==> config.mk <==
export PLATFORM = asap7
export DESIGN_NAME = stream_out_rr_arbiter
export DESIGN_NICKNAME = d
export VERILOG_FILES = /design/src/rtl/stream_out_rr_arbiter.sv
export SDC_FILE = /design/constraint.sdc
export NUM_CORES = 1
export LEC_CHECK = 0
export BUFFER_PORTS_ARGS = -buffer_cell BUFx2_ASAP7_75t_R
export CAP_MARGIN = 20
export CORE_AREA = 1 1 50.2 50.4
export CORNER = WC
export DETAILED_ROUTE_END_ITERATION = 10
export DIE_AREA = 0 0 51.2 51.4
export HOLD_SLACK_MARGIN = 6.0
export PLACE_DENSITY_LB_ADDON = 0.3
export RECOVER_POWER = 50
export SYNTH_ARGS = -nofsm -noshare
export SYNTH_HDL_FRONTEND = slang
export SYNTH_SLANG_ARGS = --single-unit
==> constraint.sdc <==
# times in ps, capacitances in fF
create_clock -name clk -period 1018 [get_ports clk]
set_input_delay 50.9 -clock clk [delete_from_list [all_inputs] [get_ports clk]]
set_output_delay 50.9 -clock clk [all_outputs]
set_load 0.5 [all_outputs]
==> src/rtl/stream_out_rr_arbiter.sv <==
// stream_out_rr_arbiter: shares one stream_out link between freespace-update
// requests (priority, burst-limited) and output-port FIFO data, round-robin
// within each class; holds the last packet while the router asserts resend.
//
// Ports:
//   clk, reset                 clock, synchronous active-high reset
//   resend                     router back-pressure, re-drive last packet
//   freespace_update           level request per input port
//   packet_from_input_ports    freespace packet per input port (flattened)
//   empty                      FWFT output FIFO empty flags
//   packet_from_output_ports   FWFT head word per output FIFO (flattened)
//   freespace_ack              one-hot 1-cycle grant to an input port
//   outport_sel                one-hot 1-cycle FIFO pop
//   stream_out                 registered packet to the router
//   grant_cnt                  per-requester grant counters (ARB_GRANT_CNT_EN)
//
// Optional feature macro: ARB_GRANT_CNT_EN
module stream_out_rr_arbiter #(
  parameter int PACKET_BITS   = 97,
  parameter int NUM_IN_PORTS  = 7,
  parameter int NUM_OUT_PORTS = 7,
  parameter int MAX_FS_BURST  = 4
) (
  input  logic                                 clk,
  input  logic                                 reset,
  input  logic                                 resend,
  input  logic [NUM_IN_PORTS-1:0]              freespace_update,
  input  logic [PACKET_BITS*NUM_IN_PORTS-1:0]  packet_from_input_ports,
  input  logic [NUM_OUT_PORTS-1:0]             empty,
  input  logic [PACKET_BITS*NUM_OUT_PORTS-1:0] packet_from_output_ports,
  output logic [NUM_IN_PORTS-1:0]              freespace_ack,
  output logic [NUM_OUT_PORTS-1:0]             outport_sel,
`ifdef ARB_GRANT_CNT_EN
  output logic [16*(NUM_IN_PORTS+NUM_OUT_PORTS)-1:0] grant_cnt,
`endif
  output logic [PACKET_BITS-1:0]               stream_out
);

  localparam int FSW = (NUM_IN_PORTS > 1) ? $clog2(NUM_IN_PORTS) : 1;
  localparam int OPW = (NUM_OUT_PORTS > 1) ? $clog2(NUM_OUT_PORTS) : 1;

  typedef enum logic {ARB, HOLD} state_t;

  state_t         state_q, state_d;
  logic [FSW-1:0] fs_ptr, fs_win;
  logic [OPW-1:0] op_ptr, op_win;
  logic [3:0]     fs_burst;
  logic           fs_hit, op_hit;
  logic           data_pending;
  logic           fs_go, op_go;

  // Resend is honoured in the cycle it is seen, so the registered state
  // only tracks whether the link is currently being held.
  always_comb begin
    state_d = state_q;
    case (state_q)
      ARB:     state_d = resend ? HOLD : ARB;
      HOLD:    state_d = resend ? HOLD : ARB;
      default: state_d = ARB;
    endcase
  end

  always_comb begin : fs_pick
    int idx;
    idx    = 0;
    fs_hit = 1'b0;
    fs_win = '0;
    for (int i = 0; i < NUM_IN_PORTS; i++) begin
      idx = (int'(fs_ptr) + i) % NUM_IN_PORTS;
      if (!fs_hit && freespace_update[idx]) begin
        fs_hit = 1'b1;
        fs_win = FSW'(idx);
      end
    end
  end

  always_comb begin : op_pick
    int idx;
    idx    = 0;
    op_hit = 1'b0;
    op_win = '0;
    for (int i = 0; i < NUM_OUT_PORTS; i++) begin
      idx = (int'(op_ptr) + i) % NUM_OUT_PORTS;
      if (!op_hit && !empty[idx]) begin
        op_hit = 1'b1;
        op_win = OPW'(idx);
      end
    end
  end

  assign data_pending = |(~empty);

  // Data gets a slot once the freespace burst limit is reached.
  assign fs_go = !reset && !resend && fs_hit &&
                 ((fs_burst < 4'(MAX_FS_BURST)) || !data_pending);
  assign op_go = !reset && !resend && !fs_go && op_hit;

  assign freespace_ack = fs_go ? (NUM_IN_PORTS'(1) << fs_win) : '0;
  assign outport_sel   = op_go ? (NUM_OUT_PORTS'(1) << op_win) : '0;

  always_ff @(posedge clk) begin
    if (reset) begin
      state_q    <= ARB;
      fs_ptr     <= '0;
      op_ptr     <= '0;
      fs_burst   <= '0;
      stream_out <= '0;
    end else begin
      state_q <= state_d;
      if (!resend) begin
        if (fs_go) begin
          stream_out <= packet_from_input_ports[int'(fs_win)*PACKET_BITS +: PACKET_BITS];
          fs_ptr     <= (fs_win == FSW'(NUM_IN_PORTS-1)) ? '0 : fs_win + 1'b1;
          if (fs_burst != 4'hF)
            fs_burst <= fs_burst + 4'd1;
        end else if (op_go) begin
          stream_out <= packet_from_output_ports[int'(op_win)*PACKET_BITS +: PACKET_BITS];
          op_ptr     <= (op_win == OPW'(NUM_OUT_PORTS-1)) ? '0 : op_win + 1'b1;
          fs_burst   <= '0;
        end else begin
          stream_out <= '0;
        end
      end
    end
  end

`ifdef ARB_GRANT_CNT_EN
  localparam int NREQ = NUM_IN_PORTS + NUM_OUT_PORTS;

  logic [NREQ-1:0] grant_vec;
  assign grant_vec = {outport_sel, freespace_ack};

  // Grants are already masked during HOLD, which freezes the counters.
  always_ff @(posedge clk) begin
    if (reset) begin
      grant_cnt <= '0;
    end else begin
      for (int i = 0; i < NREQ; i++) begin
        if (grant_vec[i] && grant_cnt[i*16 +: 16] != 16'hFFFF)
          grant_cnt[i*16 +: 16] <= grant_cnt[i*16 +: 16] + 16'd1;
      end
    end
  end
`endif

endmodule

==> impl_metrics.xml, run 1 <==
<?xml version="1.0" encoding="UTF-8"?>
<metrics>
  <group name="global_route">
    <metric name="overflow_left_after_global_routing" unit="">0</metric>
    <metric name="gr-usage-all-layers" unit="%">11.38</metric>
    <metric name="largest_net_degree_at_the_start_of_global_routing" unit="">91</metric>
    <metric name="grt_pass1_wl" unit="um">32600</metric>
    <metric name="grt_pass1_vias" unit="">34376</metric>
  </group>
  <group name="critical_path">
    <metric name="worst_setup_path_start_kind" unit="">flip-flop</metric>
    <metric name="cp_max_fo" unit="">54</metric>
    <metric name="timing.reg2reg.worst_path_depth" unit="">14</metric>
    <metric name="path_cells" unit="">BUFx3, NOR2x1, AO32x1, AO221x1, OA21x2, AND4x1, AND4x1, OR5x1, OAI21x1, BUFx6f, BUFx4f, AO21x1, AO221x1, OA31x2</metric>
    <metric name="critical_path.endpoint_type" unit="">flip-flop</metric>
    <metric name="cpMaxStageDelayCell" unit="">OR5x1</metric>
    <metric name="timing.critical_path.required" unit="ps">1077</metric>
    <metric name="slowest_delay" unit="ps">89</metric>
    <metric name="worst-path-buf-inv" unit="">3</metric>
    <metric name="critPathLaunch" unit="">op_ptr[2]$_SDFFE_PP0P_</metric>
    <metric name="worst-endpoint-arrival" unit="ps">1050</metric>
    <metric name="critical_path.reg2reg.startpoint" unit="">op_ptr[2]$_SDFFE_PP0P_</metric>
    <metric name="worst-r2r-setup-slack" unit="ps">27</metric>
    <metric name="regToRegEndpoint" unit="">stream_out[64]$_SDFFE_PP0N_</metric>
    <metric name="path_delay_family" unit="">compound AO/OA/AOI/OAI gates</metric>
    <metric name="critPathKind" unit="">flip-flop to flip-flop</metric>
  </group>
  <group name="logic_synthesis">
    <metric name="combinational_family_with_the_most_area_after_synthesis" unit="">compound AO/OA/AOI/OAI gates</metric>
    <metric name="sequential_share_of_the_synthesized_area" unit="%">10.34</metric>
    <metric name="post_synth_inst_count" unit="">2901</metric>
    <metric name="library_cell_occupying_the_most_area_in_the_post_synthesis_netlist" unit="">AO21x1</metric>
    <metric name="synthesis.yosys.warnings" unit="">1</metric>
    <metric name="share_of_synthesized_cell_area_in_full_adder_half_adder_and_majority_cells" unit="%">0</metric>
    <metric name="synth_flop_cell" unit="">DFFHQNx1</metric>
    <metric name="post_synth_xor_area_fraction" unit="%">0.5313</metric>
    <metric name="synth_cell_types" unit="">39</metric>
    <metric name="top_cell_type_s_share_of_synthesized_area" unit="%">16.34</metric>
    <metric name="asyncSetResetFlopFracSynth" unit="%">0</metric>
    <metric name="ys_seq_elements" unit="">107</metric>
    <metric name="net_count_after_synthesis" unit="">4276</metric>
    <metric name="synth_simple_gate_area_share" unit="%">28.74</metric>
    <metric name="synth.area.top_cells" unit="">AO21x1, AND3x1, DFFHQNx1, AND2x2, BUFx2</metric>
    <metric name="post_synth.cell_area_avg" unit="um2">0.1041</metric>
    <metric name="synthesis.area" unit="um2">301.9</metric>
    <metric name="synth_compound_gate_area_share" unit="%">47.98</metric>
  </group>
  <group name="cts">
    <metric name="max-clock-path-buffers" unit="">2</metric>
    <metric name="clock_sinks" unit="">107</metric>
    <metric name="cts_setup_buffers" unit="">0</metric>
    <metric name="clock-root-buffer" unit="">BUFx16f</metric>
    <metric name="path_clk_slew" unit="ps">32</metric>
    <metric name="h_tree_depth" unit="">3</metric>
    <metric name="worst_skew_pair.late_latency" unit="ps">82</metric>
    <metric name="cts_inserted_buffers" unit="">9</metric>
    <metric name="tritoncts" unit="">done</metric>
    <metric name="cts_hold_repair.buffers" unit="">0</metric>
  </group>
  <group name="placed_design">
    <metric name="dpl-instance-area" unit="um2">405.1</metric>
    <metric name="place.port_buffers" unit="">1485</metric>
    <metric name="detailed_place_hpwl" unit="um">22980</metric>
    <metric name="globalplace.congestion" unit="">0.6206</metric>
    <metric name="placedCellCount" unit="">4568</metric>
  </group>
  <group name="routing">
    <metric name="dr.first_iter.drc_count" unit="">1050</metric>
    <metric name="vias" unit="">39260</metric>
    <metric name="average_wire_per_standard_cell" unit="um">5.740</metric>
    <metric name="drc" unit="">0</metric>
    <metric name="drtPass1Iterations" unit="">4</metric>
    <metric name="postRouteAntennaNets" unit="">0</metric>
    <metric name="wl" unit="um">26310</metric>
    <metric name="wl_m2" unit="um">9894</metric>
    <metric name="post_drt_via_cell_ratio" unit="">8.565</metric>
    <metric name="route.m3.wl" unit="um">9275</metric>
    <metric name="route.m4.wl" unit="um">4654</metric>
  </group>
  <group name="hold_path">
    <metric name="whs_path_depth" unit="">2</metric>
    <metric name="min-delay-start" unit="">reset</metric>
    <metric name="min_to" unit="">op_ptr[1]$_SDFFE_PP0P_</metric>
    <metric name="worst_hold_path_type" unit="">input port to flip-flop</metric>
  </group>
  <group name="final_layout">
    <metric name="filler_cell_count" unit="">10615</metric>
    <metric name="area.growth.synth_to_final" unit="%">35.67</metric>
    <metric name="drive_gt1_share" unit="%">55.94</metric>
    <metric name="seq_area" unit="um2">31.23</metric>
    <metric name="final_util" unit="%">16.96</metric>
    <metric name="stdcell_count" unit="">4584</metric>
    <metric name="count_of_antenna_diodes_in_the_layout" unit="">0</metric>
    <metric name="postLayoutCellArea" unit="um2">409.6</metric>
    <metric name="multiInputGateArea" unit="um2">233.3</metric>
    <metric name="finish.net_count" unit="">5498</metric>
  </group>
  <group name="power">
    <metric name="reported_leakage_power" unit="nW">5017</metric>
    <metric name="vdd.ir_drop.worst" unit="mV">2.788</metric>
    <metric name="power_per_cell_area" unit="nW/um2">4180</metric>
  </group>
  <group name="die">
    <metric name="dieArea" unit="um2">2632</metric>
    <metric name="boundaryPins" unit="">1486</metric>
    <metric name="chipWidth" unit="um">51.20</metric>
    <metric name="row_count" unit="">182</metric>
    <metric name="starting_density_of_the_core" unit="%">12.50</metric>
    <metric name="core_area" unit="um2">2415</metric>
    <metric name="chipHeight" unit="um">51.40</metric>
  </group>
  <group name="timing">
    <metric name="fin_worst_hold_slack" unit="ps">43.80</metric>
    <metric name="tightest_slew" unit="ps">272.7</metric>
    <metric name="final_clock_period_utilization_by_the_worst_path" unit="%">97.31</metric>
    <metric name="achievable-frequency" unit="GHz">1.010</metric>
    <metric name="layout_min_cycle_time" unit="ps">990.6</metric>
    <metric name="hold_viol_final" unit="">0</metric>
    <metric name="drv_slew" unit="">0</metric>
    <metric name="maxSlewHeadroom" unit="%">14.77</metric>
    <metric name="finalSetupViolCount" unit="">0</metric>
    <metric name="setup_total_neg_slack" unit="ps">0</metric>
    <metric name="rsz0062_at_grt" unit="">no</metric>
    <metric name="final.setup_skew" unit="ps">11.14</metric>
  </group>
  <group name="outcome">
    <metric name="status" unit="">finished, final reports clean</metric>
  </group>
  <group name="flow_run">
    <metric name="maxCapViolCount" unit="">0</metric>
  </group>
</metrics>
## metal layers
metal	share of wire [%]	GRT usage, %
M2	38	24.62
M3	35	17.04
M4	18	9.326
M5	9.4	6.406
M6	0.049	0.002345
M7	0	0
## sequential cells by signal, summed over array words and instances (netlist names)
signal / flops
fs_ptr: 3
stream_out: 97
op_ptr: 3
fs_burst: 4
## worst max path at each step
stage,depth (start not counted),to,slack (ps)
6_report,14,stream_out[64]$_SDFFE_PP0N_,27
3_3_place_gp,14,stream_out[39]$_SDFFE_PP0N_,11
2_1_floorplan,15,stream_out[44]$_SDFFE_PP0N_,179
3_5_place_dp,14,stream_out[84]$_SDFFE_PP0N_,12
4_1_cts,12,freespace_ack[5],10
5_1_grt,14,stream_out[64]$_SDFFE_PP0N_,0.7
## layout make-up
cell class | instances | share of cell area, %
clock buffer | 11 | 0.8401
sequential | 107 | 7.625
tap | 456 | 3.247
clock inverter | 5 | 0.2172
multi-input combinational | 2261 | 56.96
timing repair buffer | 1621 | 29.78
inverter | 123 | 1.328
## stage by stage
| stage | total power, W | worst slack [ps] |
|---|---|---|
| floorplan | 0.001229 | 179.3 |
| global placement | 0.001604 | 10.86 |
| detailed placement | 0.001604 | 11.81 |
| CTS | 0.001717 | 10.43 |
| global route | 0.001786 | 0.7447 |
| finish | 0.001712 | 27.42 |
## power by group
part           internal (W)  switching, W  leakage, nW
clock             0.0000589     0.0000519         83.1
combinational      0.000673      0.000784         4640
sequential         0.000124     0.0000147          295
total              0.000856      0.000851         5020
## Yosys cell counts (all sizes together) (6+ instances only)
cell / instances
OA31: 37
OA21: 80
AO32: 93
OR2: 15
AOI211: 12
AND5: 6
OR4: 10
AO21: 564
AND4: 11
INV: 123
XNOR2: 10
AOI22: 6
OAI21: 12
BUF: 410
AO211: 25
AND2: 287
NOR2: 23
DFFHQN: 107
AOI21: 60
OR3: 111
AND3: 418
AO222: 46
AO221: 80
NAND2: 89
AO22: 88
OA211: 159
## timing repair
| item | 4_1_cts | 5_1_grt |
|---|---|---|
| hold endpoints to repair | 0 | 0 |
| resized for setup | 0 | 4 |
| endpoints found under the setup margin | 0 | 42 |
## placed cells by master, fill, tap and decap left out, types with 23 or more instances in the layout
cell type     n
AO211x2      25
DFFHQNx1    105
AND2x2      287
AO221x1      80
OR3x1       111
NAND2x1      88
BUFx3        30
OA31x2       37
AO21x1      564
BUFx2      1540
AO22x1       88
AOI21x1      60
OA211x2     159
AND3x1      417
AO222x2      46
AO32x1       93
INVx1       120
BUFx6f       37
NOR2x1       23
OA21x2       80
## kinds of logic after synthesis
family	count (synthesis)
simple gates	980
xor+xnor	10
flops	107
compound gates	1271
buf+inv	533
No activity file was read; power rests on OpenSTA's default activity.
==> run 2, diff against run 1 <==
--- a/config.mk
+++ b/config.mk
@@ -5,12 +5,11 @@
 export SDC_FILE = /design/constraint.sdc
 export NUM_CORES = 1
 export LEC_CHECK = 0
-export BUFFER_PORTS_ARGS = -buffer_cell BUFx2_ASAP7_75t_R
-export CAP_MARGIN = 20
 export CORE_AREA = 1 1 50.2 50.4
 export CORNER = WC
 export DETAILED_ROUTE_END_ITERATION = 10
 export DIE_AREA = 0 0 51.2 51.4
+export DONT_BUFFER_PORTS = 1
 export HOLD_SLACK_MARGIN = 6.0
 export PLACE_DENSITY_LB_ADDON = 0.3
 export RECOVER_POWER = 50
==> run 2 against run 1 <==
Non-clock buffer count is 1469 lower. Die area unchanged. Critical path type unchanged. Critical endpoint is now stream_out[91]$_SDFFE_PP0N_. Maximum frequency is essentially flat. Highest routed layer is now M7. Global-route usage shrank 0.38 points. Power is 4.9% lower.
==> impl_metrics.xml, run 2 (synthesized netlist as in run 1, its figures left out) <==
<?xml version="1.0" encoding="UTF-8"?>
<metrics>
  <group name="outcome">
    <metric name="status" unit="">finished, final reports clean</metric>
  </group>
  <group name="routing">
    <metric name="drc" unit="">0</metric>
    <metric name="wl" unit="um">25550</metric>
    <metric name="vias" unit="">32838</metric>
    <metric name="average_wire_per_standard_cell" unit="um">8.203</metric>
    <metric name="dr.first_iter.drc_count" unit="">1063</metric>
    <metric name="drtPass1Iterations" unit="">5</metric>
    <metric name="post_drt_via_cell_ratio" unit="">10.54</metric>
    <metric name="postRouteAntennaNets" unit="">0</metric>
  </group>
  <group name="global_route">
    <metric name="gr-usage-all-layers" unit="%">11.01</metric>
    <metric name="largest_net_degree_at_the_start_of_global_routing" unit="">90</metric>
    <metric name="overflow_left_after_global_routing" unit="">0</metric>
    <metric name="grt_pass1_wl" unit="um">30540</metric>
    <metric name="grt_pass1_vias" unit="">27285</metric>
  </group>
  <group name="final_layout">
    <metric name="commonest_non_fill_non_tap_cell_in_the_layout" unit="">AO21x1</metric>
    <metric name="largest_register_by_flop_count" unit="">stream_out</metric>
    <metric name="count_of_antenna_diodes_in_the_layout" unit="">0</metric>
    <metric name="drive_gt1_share" unit="%">31.70</metric>
    <metric name="layout.cells.most_common_list" unit="">AO21x1, AND3x1, AND2x2, OA211x2, INVx1</metric>
    <metric name="finish.net_count" unit="">4029</metric>
    <metric name="max_reg_flops" unit="">97</metric>
    <metric name="area.growth.synth_to_final" unit="%">0.3621</metric>
    <metric name="filler_cell_count" unit="">9590</metric>
    <metric name="stdcell_count" unit="">3115</metric>
    <metric name="biggestRegsByFlops" unit="">stream_out (97), fs_burst (4)</metric>
    <metric name="final_util" unit="%">12.55</metric>
  </group>
  <group name="power">
    <metric name="sequentialPowerShare" unit="%">8.5</metric>
    <metric name="swShare" unit="%">51.23</metric>
    <metric name="power_frac_comb" unit="%">84.5</metric>
    <metric name="power_per_cell_area" unit="nW/um2">5371</metric>
    <metric name="vdd.ir_drop.worst" unit="mV">2.640</metric>
    <metric name="p_switching" unit="W">0.0008337</metric>
    <metric name="reported_leakage_power" unit="nW">3564</metric>
    <metric name="power_report.internal_total" unit="W">0.0007901</metric>
    <metric name="power.clock.fraction" unit="%">6.9</metric>
  </group>
  <group name="timing">
    <metric name="rsz0062_at_grt" unit="">yes</metric>
    <metric name="fin_worst_hold_slack" unit="ps">17.58</metric>
    <metric name="achievable-frequency" unit="GHz">1.010</metric>
    <metric name="layout_min_cycle_time" unit="ps">989.9</metric>
    <metric name="drv_slew" unit="">0</metric>
    <metric name="finalSetupViolCount" unit="">0</metric>
    <metric name="setup_slack" unit="ps">28.11</metric>
    <metric name="maxSlewHeadroom" unit="%">14.54</metric>
    <metric name="tightest_slew" unit="ps">273.5</metric>
    <metric name="final.setup_skew" unit="ps">7.739</metric>
    <metric name="final_clock_period_utilization_by_the_worst_path" unit="%">97.24</metric>
    <metric name="hold_viol_final" unit="">0</metric>
  </group>
  <group name="critical_path">
    <metric name="critPathLaunch" unit="">op_ptr[0]$_SDFFE_PP0P_</metric>
    <metric name="critPathKind" unit="">flip-flop to flip-flop</metric>
    <metric name="regToRegEndpoint" unit="">stream_out[91]$_SDFFE_PP0N_</metric>
    <metric name="worst-endpoint-arrival" unit="ps">1051</metric>
    <metric name="timing.critical_path.required" unit="ps">1079</metric>
    <metric name="cp-endpoint" unit="">stream_out[91]$_SDFFE_PP0N_</metric>
    <metric name="worst_setup_path_start_kind" unit="">flip-flop</metric>
    <metric name="cp_max_fo" unit="">48</metric>
    <metric name="critical_path.endpoint_type" unit="">flip-flop</metric>
    <metric name="critical_path.reg2reg.startpoint" unit="">op_ptr[0]$_SDFFE_PP0P_</metric>
    <metric name="worst-r2r-setup-slack" unit="ps">28</metric>
    <metric name="timing.reg2reg.worst_path_depth" unit="">14</metric>
  </group>
  <group name="die">
    <metric name="boundaryPins" unit="">1486</metric>
    <metric name="row_count" unit="">182</metric>
    <metric name="starting_density_of_the_core" unit="%">12.50</metric>
    <metric name="core_area" unit="um2">2415</metric>
    <metric name="chipWidth" unit="um">51.20</metric>
    <metric name="dieArea" unit="um2">2632</metric>
    <metric name="chipHeight" unit="um">51.40</metric>
  </group>
  <group name="flow_run">
    <metric name="maxCapViolCount" unit="">0</metric>
  </group>
  <group name="cts">
    <metric name="clock-root-buffer" unit="">BUFx16f</metric>
    <metric name="h_tree_depth" unit="">3</metric>
    <metric name="max-clock-path-buffers" unit="">2</metric>
    <metric name="path_clk_slew" unit="ps">27</metric>
    <metric name="tritoncts" unit="">done</metric>
    <metric name="cts_inserted_buffers" unit="">9</metric>
    <metric name="worst_skew_pair.late_latency" unit="ps">82</metric>
    <metric name="clock_sinks" unit="">107</metric>
  </group>
  <group name="hold_path">
    <metric name="whs_path_depth" unit="">2</metric>
    <metric name="worst_hold_path_type" unit="">input port to flip-flop</metric>
  </group>
  <group name="placed_design">
    <metric name="place.port_buffers" unit="">0</metric>
    <metric name="globalplace.congestion" unit="">0.6500</metric>
    <metric name="detailed_place_hpwl" unit="um">22540</metric>
    <metric name="placedCellCount" unit="">3093</metric>
    <metric name="pre_cts_slack" unit="ps">-21.46</metric>
  </group>
</metrics>
## run 2: changes by cell type in the layout (fill, tap and decap cells not counted), moves of 3 or more
cell | previous run | this run
AO22x1 | 88 | 84
BUFx24 | 1 | 4
BUFx2 | 1540 | 85
BUFx6f | 37 | 27
AO22x2 | 0 | 4
BUFx3 | 30 | 22
## run 2: worst max-delay path: stages, from the launching register on
cell and delay [ps]:
DFFHQNx1 84, BUFx3 69, NOR2x1 54, AO22x1 53
AO22x1 52, AOI21x1 43, AND4x1 69, AND3x1 64
OAI21x1 59, OAI21x1 40, BUFx6f 52, BUFx3 88
AO21x1 42, AO221x1 67, OA31x2 55
## run 2: cell type report
class / count / area, um2 / area share [%]
flip-flops and latches: 107 / 31.23 / 10.31
clock inverters: 4 / 0.8602 / 0.2839
inverters: 123 / 5.438 / 1.795
repair buffers: 152 / 15.34 / 5.063
multi-input cells: 2261 / 233.3 / 77.00
well taps: 456 / 13.30 / 4.389
clock buffers: 12 / 3.514 / 1.160
## run 2: power groups by stage
stage / clock network, W / registers [W] / logic (W)
final: 0.000113 / 0.000139 / 0.00138
after detailed placement: 0 / 0.000145 / 0.00137
after floorplan: 0 / 0.000136 / 0.00109
after CTS: 0.000116 / 0.000140 / 0.00138
after global placement: 0 / 0.000144 / 0.00137
after global routing: 0.000119 / 0.000140 / 0.00144
## run 2: worst min path at each step
| stage | slack [ps] | startpoint | end |
|---|---|---|---|
| final | 18 | packet_from_output_ports[663] | stream_out[81]$_SDFFE_PP0N_ |
| after global routing | 10 | packet_from_output_ports[663] | stream_out[81]$_SDFFE_PP0N_ |
| after CTS | 7 | packet_from_output_ports[663] | stream_out[81]$_SDFFE_PP0N_ |
| after detailed placement | 59 | reset | op_ptr[1]$_SDFFE_PP0P_ |
| after global placement | 60 | reset | op_ptr[1]$_SDFFE_PP0P_ |
| after floorplan | 103 | packet_from_output_ports[663] | stream_out[81]$_SDFFE_PP0N_ |
## run 2: layer usage
| metal | track usage, % | routed length (um) | vias to the layer above |
|---|---|---|---|
| M3 | 16.13 | 8792 | 4100 |
| M6 | 0.04689 | 18 | 12 |
| M5 | 6.119 | 2421 | 24 |
| M1 | - | - | 10382 |
| M7 | 0 | 7 | - |
| M2 | 20.81 | 8319 | 17177 |
| M4 | 12.76 | 5992 | 1143 |
## run 2: per-stage QoR
step | power [W] | instance area, um2 | setup TNS, ps
final | 0.001627 | 303.0 | 0
after global routing | 0.001700 | 303.0 | -6.707
after CTS | 0.001631 | 302.7 | 0
after detailed placement | 0.001512 | 297.8 | -91.43
after global placement | 0.001512 | 297.8 | -101.5
after floorplan | 0.001229 | 301.9 | 0
## run 2: repair_timing
action / in CTS / in global routing
gates resized for setup: 0 / 12
hold buffers: 4 / 0
pin swaps: 0 / 2
hold endpoints to repair: 5 / 0
gates cloned: 0 / 0
endpoints found under the setup margin: 11 / 29
setup buffers: 2 / 0
